$ cat config.mk
export PLATFORM = ihp-sg13g2
export DESIGN_NAME = fp_align_shifter
export DESIGN_NICKNAME = d
export VERILOG_FILES = /design/src/rtl/fp_align_shifter.sv
export SDC_FILE = /design/constraint.sdc
export NUM_CORES = 1
export LEC_CHECK = 0
export BUFFER_PORTS_ARGS = -buffer_cell sg13g2_buf_2
export CORE_MARGIN = 25
export CORE_UTILIZATION = 65
export CTS_BUF_LIST = sg13g2_buf_8
export CTS_CLUSTER_SIZE = 6
export DETAILED_ROUTE_END_ITERATION = 10
export PLACE_DENSITY = 0.95
export SYNTH_ARGS = -nofsm -noshare
export SYNTH_HDL_FRONTEND = slang
export SYNTH_SLANG_ARGS = --single-unit
$ cat constraint.sdc
create_clock -name clk -period 2.4 [get_ports clk]
set_input_delay 0.48 -clock clk [delete_from_list [all_inputs] [get_ports clk]]
set_output_delay 0.48 -clock clk [all_outputs]
set_load 0.01 [all_outputs]
$ cat src/rtl/fp_align_shifter.sv
// fp_align_shifter: pipelined logarithmic barrel shifter for mantissa alignment
// (logical right, with guard/round/sticky) and normalisation (logical left).
// A valid/ready handshake with a global stall sits in front of the pipeline.
module fp_align_shifter #(
    parameter int unsigned W    = 11,
    parameter int unsigned SW   = 4,
    parameter int unsigned PIPE = 1
) (
    input  logic          clk,
    input  logic          rst,
    input  logic          in_valid,
    output logic          in_ready,
    input  logic [W-1:0]  in_data,
    input  logic [SW-1:0] in_amt,
    input  logic          in_dir,
    output logic          out_valid,
    input  logic          out_ready,
    output logic [W-1:0]  out_data,
    output logic [2:0]    out_grs
);

    // Data plus guard and round positions below the LSB.
    localparam int unsigned EW = W + 2;

    logic advance;

    // Whole pipeline moves together; stall only when the output is held.
    assign advance  = out_ready | ~out_valid;
    assign in_ready = advance;

    for (genvar k = 0; k < SW; k++) begin : g_lvl
        localparam int unsigned S    = 1 << k;
        // Amount bits still to be applied at this level (bit 0 is this level's).
        localparam int unsigned AW   = SW - k;
        localparam bit          LAST = (k == SW - 1);
        localparam bit          REG  = (PIPE != 0) || LAST;

        logic [EW-1:0] src_ext;
        logic          src_sticky;
        logic [AW-1:0] src_amt;
        logic          src_dir;
        logic          src_valid;

        logic          dropped;
        logic [EW-1:0] ext_d;
        logic          sticky_d;

        logic [EW-1:0] ext_out;
        logic          sticky_out;
        logic          valid_out;

        if (k == 0) begin : g_src
            assign src_ext    = {in_data, 2'b00};
            assign src_sticky = 1'b0;
            assign src_amt    = in_amt;
            assign src_dir    = in_dir;
            assign src_valid  = in_valid;
        end else begin : g_src
            assign src_ext    = g_lvl[k-1].ext_out;
            assign src_sticky = g_lvl[k-1].sticky_out;
            assign src_amt    = g_lvl[k-1].g_fwd.amt_out;
            assign src_dir    = g_lvl[k-1].g_fwd.dir_out;
            assign src_valid  = g_lvl[k-1].valid_out;
        end

        // Bits falling off below the round position on a right step.
        if (S >= EW) begin : g_drop
            assign dropped = |src_ext;
        end else begin : g_drop
            assign dropped = |src_ext[S-1:0];
        end

        // Apply this level's 2^k step when its amount bit is set.
        always_comb begin
            ext_d    = src_ext;
            sticky_d = src_sticky;
            if (src_amt[0]) begin
                if (src_dir) begin
                    ext_d = src_ext << S;
                end else begin
                    ext_d    = src_ext >> S;
                    sticky_d = src_sticky | dropped;
                end
            end
        end

        if (REG) begin : g_stage
            // Stage register: cleared by reset, held while the output stalls.
            always_ff @(posedge clk) begin
                if (rst) begin
                    ext_out    <= '0;
                    sticky_out <= 1'b0;
                    valid_out  <= 1'b0;
                end else if (advance) begin
                    ext_out    <= ext_d;
                    sticky_out <= sticky_d;
                    valid_out  <= src_valid;
                end
            end
        end else begin : g_stage
            assign ext_out    = ext_d;
            assign sticky_out = sticky_d;
            assign valid_out  = src_valid;
        end

        // Remaining amount bits and direction travel with the data.
        if (!LAST) begin : g_fwd
            logic [AW-2:0] amt_out;
            logic          dir_out;

            if (REG) begin : g_reg
                // Control travels in lock-step with the data register.
                always_ff @(posedge clk) begin
                    if (rst) begin
                        amt_out <= '0;
                        dir_out <= 1'b0;
                    end else if (advance) begin
                        amt_out <= src_amt[AW-1:1];
                        dir_out <= src_dir;
                    end
                end
            end else begin : g_wire
                assign amt_out = src_amt[AW-1:1];
                assign dir_out = src_dir;
            end
        end
    end

    assign out_valid = g_lvl[SW-1].valid_out;
    assign out_data  = g_lvl[SW-1].ext_out[EW-1:2];
    assign out_grs   = {g_lvl[SW-1].ext_out[1:0], g_lvl[SW-1].sticky_out};

endmodule
==> results of run 1 <==
## report_power, final
part / switching [uW] / internal (uW)
clock network: 313 / 530
logic: 105 / 81.1
registers: 30.0 / 1580
total: 448 / 2190
## metrics by stage
stage	instance area (sq um)	utilization [%]
3_5_place_dp	7460	74.2
3_3_place_gp	7460	74.2
4_1_cts	7930	78.9
6_report	7930	78.9
5_1_grt	7930	78.9
2_1_floorplan	7340	-
## cell usage after synthesis
| cell | instances |
|---|---|
| dfrbpq_1 | 67 |
| a21oi_1 | 47 |
| nor4_2 | 40 |
| nand2_1 | 30 |
| o21ai_1 | 27 |
| nor2b_1 | 26 |
| and2_1 | 25 |
| a22oi_1 | 23 |
| nor2_1 | 23 |
| nor3_1 | 22 |
| buf_2 | 12 |
| buf_1 | 10 |
| buf_8 | 7 |
| nand3_1 | 7 |
| buf_4 | 6 |
| inv_1 | 5 |
| nor4_1 | 4 |
| or4_1 | 3 |
| buf_16 | 2 |
| inv_2 | 2 |
| nor2b_2 | 1 |
| tiehi | 1 |
## path summary, 6_finish.rpt
check | from | to | depth (start not counted)
worst max-delay path | out_ready | in_ready | 5
worst min-delay path | g_lvl[3].ext_out[7] | g_lvl[3].ext_out[7] | 2
worst max register to register | out_valid | g_lvl[0].ext_out[10] | 6
worst min register to register | g_lvl[3].ext_out[7] | g_lvl[3].ext_out[7] | 2
## worst min-delay path: cells and delay by family (launching register included)
| family | cells | cell delay (ns) |
|---|---|---|
| DFF | 1 | 0.17 |
| and+or+nand+nor | 1 | 0.04 |
| AOI/OAI and AO/OA | 1 | 0.05 |
## state kept, by name, summed over array words and instances (netlist names)
register / count
g_lvl.sticky_out: 3
out_valid: 1
g_lvl.g_fwd.dir_out: 3
g_lvl.ext_out: 51
g_lvl.valid_out: 3
g_lvl.g_fwd.amt_out: 6
## routing by layer
metal	vias up	track usage, %	share of wire [%]
Metal1	1650	-	-
Metal2	1490	20.9	57
Metal3	116	9.68	38
Metal4	2	0.0773	5.0
Metal5	-	0	0.058
## area by class of cell
cell class	instances	area, sq um
Tie cell	67	486
Timing Repair Buffer	80	644
Fill cell	409	2120
Inverter	7	41.7
Clock buffer	17	401
Multi-Input combinational cell	278	3000
Clock inverter	13	70.8
Sequential cell	67	3280
## cell families after synthesis
logic type | count (synthesis)
AO/OA/AOI/OAI | 97
buffers and inverters | 44
flip-flops | 67
AND/OR/NAND/NOR | 181
other | 1
==> run_results.csv, run 1 <==
group,metric,value,unit
die,num_rows,26,
final_layout,antenna_cells,0,
global_routing,grt_pass1_vias,3160,
critical_path,worstSetupPathType,"primary input to output port",
critical_path,path_common_cell,"buf_2",
cts,cts_tree,"done",
synthesis,muxShareOfSynthArea,0,%
min_path,min_path_type,"register to register",
critical_path,slowest_stage,"buf_1",
synthesis,synth_simple_gate_area_share,30.3,%
synthesis,syn_area_per_cell,17.6,sq um
routing,wl_metal2,6.85,mm
placement,gp_congestion,0.495,
global_routing,grtUsageTotal,7.32,%
global_routing,grt_max_degree,17,
timing,drv_fanout,1,
routing,drt-wirelength-per-cell,22.8,um
die,core_area,10000,sq um
critical_path,cp_max_fo,8,
cts,cts-htree-levels,4,
synthesis,syn-cell-area,6860,sq um
die,tap_cells,0,
routing,totalWireLength,12.1,mm
die,io_pins,36,
timing,worst_slew_pin_slew,0.281,ns
timing,setup_viol,0,
timing,slew-limit-headroom,88.8,%
timing,fin_crit,1.50,ns
synthesis,ys_seq_elements,67,
synthesis,yosysWarnings,1,
global_routing,antenna_found_initial,0,
final_layout,area_delta_synth_final,15.6,%
routing,antenna_left,0,
power_and_ir_drop,ir_drop,5.46,mV
die,die-area,23300,sq um
timing,grt_setup_unrepaired,"false",
routing,drtIter0Drc,247,
cts,cts-root-buf,"buf_8",
synthesis,netlist-cell-type-count,22,
critical_path,cp_data_required_time,1.92,ns
critical_path,r2r_slack,1.04,ns
cts,clk_pin_slew,0.03,ns
die,die_x,153,um
die,dieHeight,153,um
timing,clock_skew,0.00468,ns
final_layout,drive_above_1_share,18.0,%
synthesis,synth_top_area_share,47.9,%
critical_path,startpoint_type,"primary input",
cts,clock_latency,0.23,ns
synthesis,yosysSeqAreaShare,47.9,%
placement,dp_slack,0.761,ns
global_routing,grt_pass1_wl,19.8,mm
status,violations,"fanout limit",
status,outcome,"finished with violations",
job,max_cap_viol_count,0,
synthesis,yosys-top-cells-area,"dfrbpq_1, nor4_2, a21oi_1",
critical_path,cp-end-kind,"output port",
critical_path,worst_path_dominant_cell_family,"buffers and inverters",
power_and_ir_drop,finalPower,2640,uW
timing,fin_crit_sh,62.5,%
cts,cts_hold_buf,0,
timing,fmax,0.667,GHz
global_routing,globalRouteOverflowTotal,0,
routing,wl_metal4,601,um
timing,fin_tns_setup,0,ns
die,start_util,68.3,%
critical_path,path_cells,"buf_2 > nor2b_2 > inv_2 > buf_1 > buf_2",
power_and_ir_drop,p_leak,0.179,uW
cts,cts_inserted_buffers,17,
timing,finalHoldViolCount,0,
placement,dp_cells,499,
final_layout,fin_nets,538,
final_layout,instances_no_fill,529,
power_and_ir_drop,p_per_area,333,nW/um^2
timing,fin_ws,0.900,ns
routing,metal3_length,4.60,mm
synthesis,synth_compound_area_share,13.4,%
synthesis,synth_top_area_cell,"dfrbpq_1",
synthesis,synth_xor_area_share,0,%
final_layout,final_cell_mix,"dfrbpq_1, tiehi, a21oi_1",
routing,viasPerCell,6.16,
routing,drc,0,
synthesis,synthCells,390,
timing,holdWs,0.294,ns
routing,num_vias,3258,
critical_path,max_stage_delay,0.17,ns
placement,dp_hpwl,9.15,mm
critical_path,arrival,1.02,ns
placement,port_buffers,35,
cts,cts.path.max_buffers,2,
synthesis,synth_comb_area_leader,"simple AND/OR/NAND/NOR gates",
cts,cts_setup_buffers,0,
timing,slew_violations,0,
critical_path,crit_buf_inv,4,
cts,post_cts_resized,0,
cts,clock-sinks,67,
routing,drtPass1Iterations,4,
No activity file was read; power rests on OpenSTA's default activity.
==> inputs of run 2 (changes only) <==
--- a/config.mk
+++ b/config.mk
@@ -7,11 +7,11 @@
 export LEC_CHECK = 0
 export BUFFER_PORTS_ARGS = -buffer_cell sg13g2_buf_2
 export CORE_MARGIN = 25
-export CORE_UTILIZATION = 65
+export CORE_UTILIZATION = 55
 export CTS_BUF_LIST = sg13g2_buf_8
 export CTS_CLUSTER_SIZE = 6
 export DETAILED_ROUTE_END_ITERATION = 10
-export PLACE_DENSITY = 0.95
+export PLACE_DENSITY = 0.89
 export SYNTH_ARGS = -nofsm -noshare
 export SYNTH_HDL_FRONTEND = slang
 export SYNTH_SLANG_ARGS = --single-unit
==> constraint.sdc (replaced) <==
create_clock -name clk -period 1.2 [get_ports clk]
set_input_delay 0.24 -clock clk [delete_from_list [all_inputs] [get_ports clk]]
set_output_delay 0.24 -clock clk [all_outputs]
set_load 0.01 [all_outputs]
==> run 2 against run 1 <==
Effect of this change:
- the flow still finishes with violations (fanout limit)
- sequential power increased by 100%
- count of clock-buffer cells in the layout unchanged
- first-iteration DRC count down 13%
- critical path depth fell by 1
- largest cell class unchanged
==> run_results.csv, run 2 (synthesis gave the netlist of run 1 again) <==
group,metric,value,unit
status,outcome,"finished with violations",
status,violations,"fanout limit",
power_and_ir_drop,p_leak,0.297,uW
final_layout,antenna_cells,0,
final_layout,multiInputGateArea,3000,sq um
global_routing,antenna_found_initial,0,
placement,port_buffers,35,
die,num_rows,29,
critical_path,r2r_slack,0.19,ns
timing,clock_skew,0.00652,ns
critical_path,cp-end-kind,"output port",
final_layout,largest_register,"g_lvl.ext_out",
global_routing,grt_pass1_wl,19.8,mm
cts,clk_pin_slew,0.03,ns
routing,drtPass1Iterations,4,
power_and_ir_drop,ir_drop,6.20,mV
cts,clock_latency,0.23,ns
cts,cts_hold_buf,0,
critical_path,reg2reg_from,"out_valid",
die,tap_cells,0,
global_routing,grtUsageTotal,6.58,%
cts,cts.path.max_buffers,2,
timing,setup_viol,0,
final_layout,area_delta_synth_final,18.4,%
global_routing,grt_pass1_vias,3234,
final_layout,largest_reg_flops,51,
critical_path,arrival,0.84,ns
critical_path,crit_path_start,"out_valid",
routing,totalWireLength,11.8,mm
die,dieHeight,162,um
timing,slew-limit-headroom,89.7,%
timing,grt_setup_unrepaired,"false",
critical_path,path_cells,"nor2b_2 > inv_2 > buf_8 > buf_2",
power_and_ir_drop,p_per_area,652,nW/um^2
critical_path,worst_path_dominant_cell_family,"buffers and inverters",
critical_path,crit_buf_inv,3,
die,core_area,12200,sq um
routing,drc,0,
timing,slew_violations,0,
critical_path,rr_worst_depth,6,
timing,fin_crit_sh,89.9,%
routing,drtIter0Drc,214,
die,start_util,56.4,%
timing,worst_slew_pin_slew,0.258,ns
critical_path,cp_data_required_time,0.96,ns
final_layout,fillers,586,
cts,cts_inserted_buffers,17,
die,io_pins,36,
routing,drt-wirelength-per-cell,21.7,um
final_layout,final_cell_mix,"dfrbpq_1, tiehi, a21oi_1, buf_1, buf_2",
timing,finalHoldViolCount,0,
final_layout,ff_latch_area,3280,sq um
placement,dp_hpwl,9.25,mm
critical_path,cp.depth,4,
critical_path,r2r_end,"g_lvl[2].ext_out[8]",
critical_path,max_stage_delay,0.18,ns
min_path,min_path_type,"primary input to register",
power_and_ir_drop,finalPower,5300,uW
cts,post_cts_resized,0,
critical_path,startpoint_type,"register",
timing,fmax,0.927,GHz
timing,drv_fanout,1,
routing,num_vias,3161,
timing,fin_tns_setup,0,ns
global_routing,grt_max_degree,17,
cts,cts_setup_buffers,0,
critical_path,slowest_stage,"dfrbpq_1",
placement,gp_congestion,0.499,
cts,cts-root-buf,"buf_8",
timing,fin_crit,1.08,ns
critical_path,worstSetupPathType,"register to output port",
cts,cts-htree-levels,4,
critical_path,endpoint,"in_ready",
die,die-area,26100,sq um
job,max_cap_viol_count,0,
routing,viasPerCell,5.82,
final_layout,reg_top3,"g_lvl.ext_out: 51 flops, g_lvl.g_fwd.amt_out: 6 flops",
critical_path,cp_max_fo,8,
cts,cts_tree,"done",
routing,antenna_left,0,
global_routing,globalRouteOverflowTotal,0,
placement,dp_cells,513,
final_layout,fin_nets,552,
cts,clock-sinks,67,
final_layout,instances_no_fill,543,
final_layout,drive_above_1_share,19.7,%
die,die_x,162,um
==> run 2: final cells by class <==
cell class                      instances  area share, %
Clock buffer                           17           4.94
Clock inverter                         13          0.871
Inverter                                7          0.514
Multi-Input combinational cell        278           37.0
Sequential cell                        67           40.4
Tie cell                               67           5.99
Timing Repair Buffer                   94           10.3
==> run 2: worst min-delay path: cells and delay by family <==
family	cells	cell delay [ns]
buf+inv	1	0.06
compound gates	1	0.05
simple gates	1	0.03
==> run 2: metal layers <==
metal | global-route usage, % | up-vias | routed length, um
Metal3 | 9.14 | 88 | 4670
Metal5 | 0 | - | 0
Metal4 | 0.174 | 0 | 601
Metal1 | - | 1689 | -
Metal2 | 18.1 | 1384 | 6520
==> run 2: worst min-delay path by stage <==
stage / startpoint / endpoint / slack [ns] / cells past startpoint
floorplan: g_lvl[2].valid_out / out_valid / 0.27 / 2
global placement: g_lvl[2].valid_out / out_valid / 0.28 / 2
detailed placement: g_lvl[3].ext_out[6] / g_lvl[3].ext_out[6] / 0.29 / 2
CTS: in_amt[3] / g_lvl[0].g_fwd.amt_out[2] / 0.18 / 3
global route: in_amt[3] / g_lvl[0].g_fwd.amt_out[2] / 0.17 / 3
finish: in_amt[3] / g_lvl[0].g_fwd.amt_out[2] / 0.19 / 3
==> run 2: report_power, final <==
part	switching (uW)	internal (uW)	total [uW]
clock	640	1060	1700
combinational	208	171	378
sequential	61.3	3160	3220
total	909	4390	5300
==> run 2: per-stage QoR <==
stage | hold slack [ns] | area (sq um) | util [%] | worst slack (ns)
final | 0.190 | 8120 | 66.8 | 0.121
after global routing | 0.166 | 8120 | 66.8 | 0.0365
after CTS | 0.176 | 8120 | 66.8 | 0.106
after detailed placement | 0.285 | 7650 | 62.9 | 0.125
after global placement | 0.275 | 7650 | 62.9 | 0.192
after floorplan | 0.270 | 7340 | - | 0.384
==> inputs of run 3 (changes only) <==
--- a/config.mk
+++ b/config.mk
@@ -11,7 +11,7 @@
 export CTS_BUF_LIST = sg13g2_buf_8
 export CTS_CLUSTER_SIZE = 6
 export DETAILED_ROUTE_END_ITERATION = 10
-export PLACE_DENSITY = 0.89
+export PLACE_DENSITY = 0.88
 export SYNTH_ARGS = -nofsm -noshare
 export SYNTH_HDL_FRONTEND = slang
 export SYNTH_SLANG_ARGS = --single-unit
==> run 3 against run 2 <==
Effect of this change:
- the flow still finishes with violations (fanout limit)
- flip-flop and latch count unchanged
- first-iteration DRC count increased by 1.9%
- sequential power about the same
- count of clock-buffer cells in the layout unchanged
- via count increased by 0.66%
- fmax increased by 5.5%
- core utilization decreased by 0.22 points
- clock power about the same
- power decreased by 0.20%
- sequential share of layout area increased by 0.14 points
- wire length increased by 1.9%
- die area unchanged
==> run_results.csv, run 3 (synthesis gave the netlist of run 1 again) <==
group,metric,value,unit
timing,fmax,0.978,GHz
die,dieHeight,162,um
routing,viasPerCell,5.89,
critical_path,worst_path_dominant_cell_family,"simple AND/OR/NAND/NOR gates",
min_path,hold_path_depth,3,
power_and_ir_drop,p_clk_share,32.0,%
die,io_pins,36,
global_routing,grt_max_degree,17,
final_layout,largest_reg_flops,51,
timing,finalHoldViolCount,0,
cts,cts_setup_buffers,0,
critical_path,worstSetupPathType,"register to register",
global_routing,grt_pass1_wl,19.8,mm
routing,drt-wirelength-per-cell,22.3,um
job,max_cap_viol_count,0,
power_and_ir_drop,p_leak,0.298,uW
final_layout,final_cell_mix,"dfrbpq_1, tiehi, a21oi_1",
critical_path,startpoint_type,"register",
timing,slew-limit-headroom,88.9,%
final_layout,fin_nets,549,
cts,cts-root-buf,"buf_8",
timing,slew_violations,0,
critical_path,slowest_stage,"buf_1",
routing,totalWireLength,12.0,mm
cts,clk_pin_slew,0.03,ns
final_layout,largest_register,"g_lvl.ext_out",
final_layout,area_delta_synth_final,18.0,%
power_and_ir_drop,pwr-share-seq,60.9,%
timing,setup_viol,0,
routing,num_vias,3182,
routing,drtPass1Iterations,4,
final_layout,antenna_cells,0,
timing,fin_crit,1.02,ns
critical_path,r2r_end,"g_lvl[2].ext_out[5]",
global_routing,grt_pass1_vias,3251,
timing,fin_crit_sh,85.2,%
placement,place_area,7620,sq um
routing,drtIter0Drc,218,
global_routing,globalRouteOverflowTotal,0,
critical_path,cp_data_required_time,1.29,ns
cts,cts_tree,"done",
cts,post_cts_resized,0,
die,tap_cells,0,
die,die-area,26100,sq um
min_path,min_path_type,"primary input to register",
power_and_ir_drop,p_switching,900,uW
critical_path,max_stage_delay,0.20,ns
final_layout,fin_area,8090,sq um
critical_path,reg2reg_from,"out_valid",
cts,clock_latency,0.23,ns
cts,cts.path.max_buffers,2,
critical_path,r2r_slack,0.18,ns
status,violations,"fanout limit",
final_layout,drive_above_1_share,19.8,%
power_and_ir_drop,finalPower,5290,uW
cts,cts_inserted_buffers,17,
power_and_ir_drop,swShare,17.0,%
power_and_ir_drop,power_frac_comb,7.2,%
critical_path,crit_buf_inv,2,
critical_path,arrival,1.11,ns
placement,port_buffers,35,
power_and_ir_drop,ir_drop,7.20,mV
die,die_x,162,um
placement,dp_cells,510,
cts,cts_hold_buf,0,
placement,gp_congestion,0.490,
routing,antenna_left,0,
die,core_area,12200,sq um
critical_path,path_cells,"nor2b_2 > buf_1 > buf_1 > nor4_2 > nor4_2",
cts,cts-htree-levels,4,
die,start_util,56.4,%
routing,drc,0,
status,outcome,"finished with violations",
timing,worst_slew_pin_slew,0.278,ns
timing,fin_tns_setup,0,ns
final_layout,reg_top3,"g_lvl.ext_out: 51 flops, g_lvl.g_fwd.amt_out: 6 flops",
timing,grt_setup_unrepaired,"false",
final_layout,instances_no_fill,540,
min_path,min_to,"g_lvl[0].g_fwd.amt_out[2]",
power_and_ir_drop,p_int,4390,uW
power_and_ir_drop,p_per_area,653,nW/um^2
critical_path,rr_worst_depth,5,
min_path,min_from,"in_amt[3]",
global_routing,antenna_found_initial,0,
critical_path,cp-end-kind,"register",
global_routing,grtUsageTotal,6.63,%
timing,drv_fanout,1,
placement,dp_hpwl,9.26,mm
die,num_rows,29,
cts,clock-sinks,67,
timing,clock_skew,0.00567,ns
timing,holdWs,0.193,ns
critical_path,cp_max_fo,8,
run 3: changes by cell type in the layout (fill, tap and decap cells not counted):
cell | previous run | this run
buf_4 | 2 | 1
buf_2 | 41 | 42
buf_1 | 47 | 44
run 3: through the flow:
step           worst slack, ns  util, %
6_report                 0.178     66.6
5_1_grt                 0.0748     66.6
4_1_cts                  0.178     66.6
3_5_place_dp             0.128     62.7
3_3_place_gp             0.152     62.7
2_1_floorplan            0.384        -
run 3: worst reg2reg max path, stage by stage, from the launching register on:
cell	delay [ns]
dfrbpq_1	0.18
nor2b_2	0.13
buf_1	0.14
buf_1	0.20
nor4_2	0.10
nor4_2	0.14
run 3: power groups by stage:
stage / Sequential (uW) / Combinational, uW / Clock [uW]
2_1_floorplan: 3220 / 286 / 0
3_3_place_gp: 3240 / 356 / 0
3_5_place_dp: 3240 / 371 / 0
4_1_cts: 3220 / 375 / 1730
5_1_grt: 3230 / 423 / 1840
6_report: 3220 / 379 / 1690
run 3: area by class of cell:
type,count,area [sq um]
clock buffer,17,401
timing repair buffer,91,809
tie,67,486
multi-input combinational,278,3000
sequential,67,3280
inverter,7,41.7
fill,591,4060
clock inverter,13,70.8
run 3: how the worst max path moves through the flow:
stage / start / endpoint / slack, ns / cells past startpoint
2_1_floorplan: out_valid / g_lvl[0].ext_out[4] / 0.38 / 5
3_3_place_gp: out_ready / g_lvl[2].ext_out[8] / 0.15 / 6
3_5_place_dp: out_ready / g_lvl[2].ext_out[7] / 0.13 / 6
4_1_cts: out_valid / g_lvl[2].ext_out[5] / 0.18 / 5
5_1_grt: out_valid / g_lvl[2].ext_out[8] / 0.07 / 5
6_report: out_valid / g_lvl[2].ext_out[5] / 0.18 / 5
run 3: layer usage:
metal   routed length (um)  up-vias  GRT usage, %
Metal1                   -     1679             -
Metal2                6570     1390          18.2
Metal3                4740      111          9.26
Metal4                 693        2         0.139
Metal5                  15        -             0
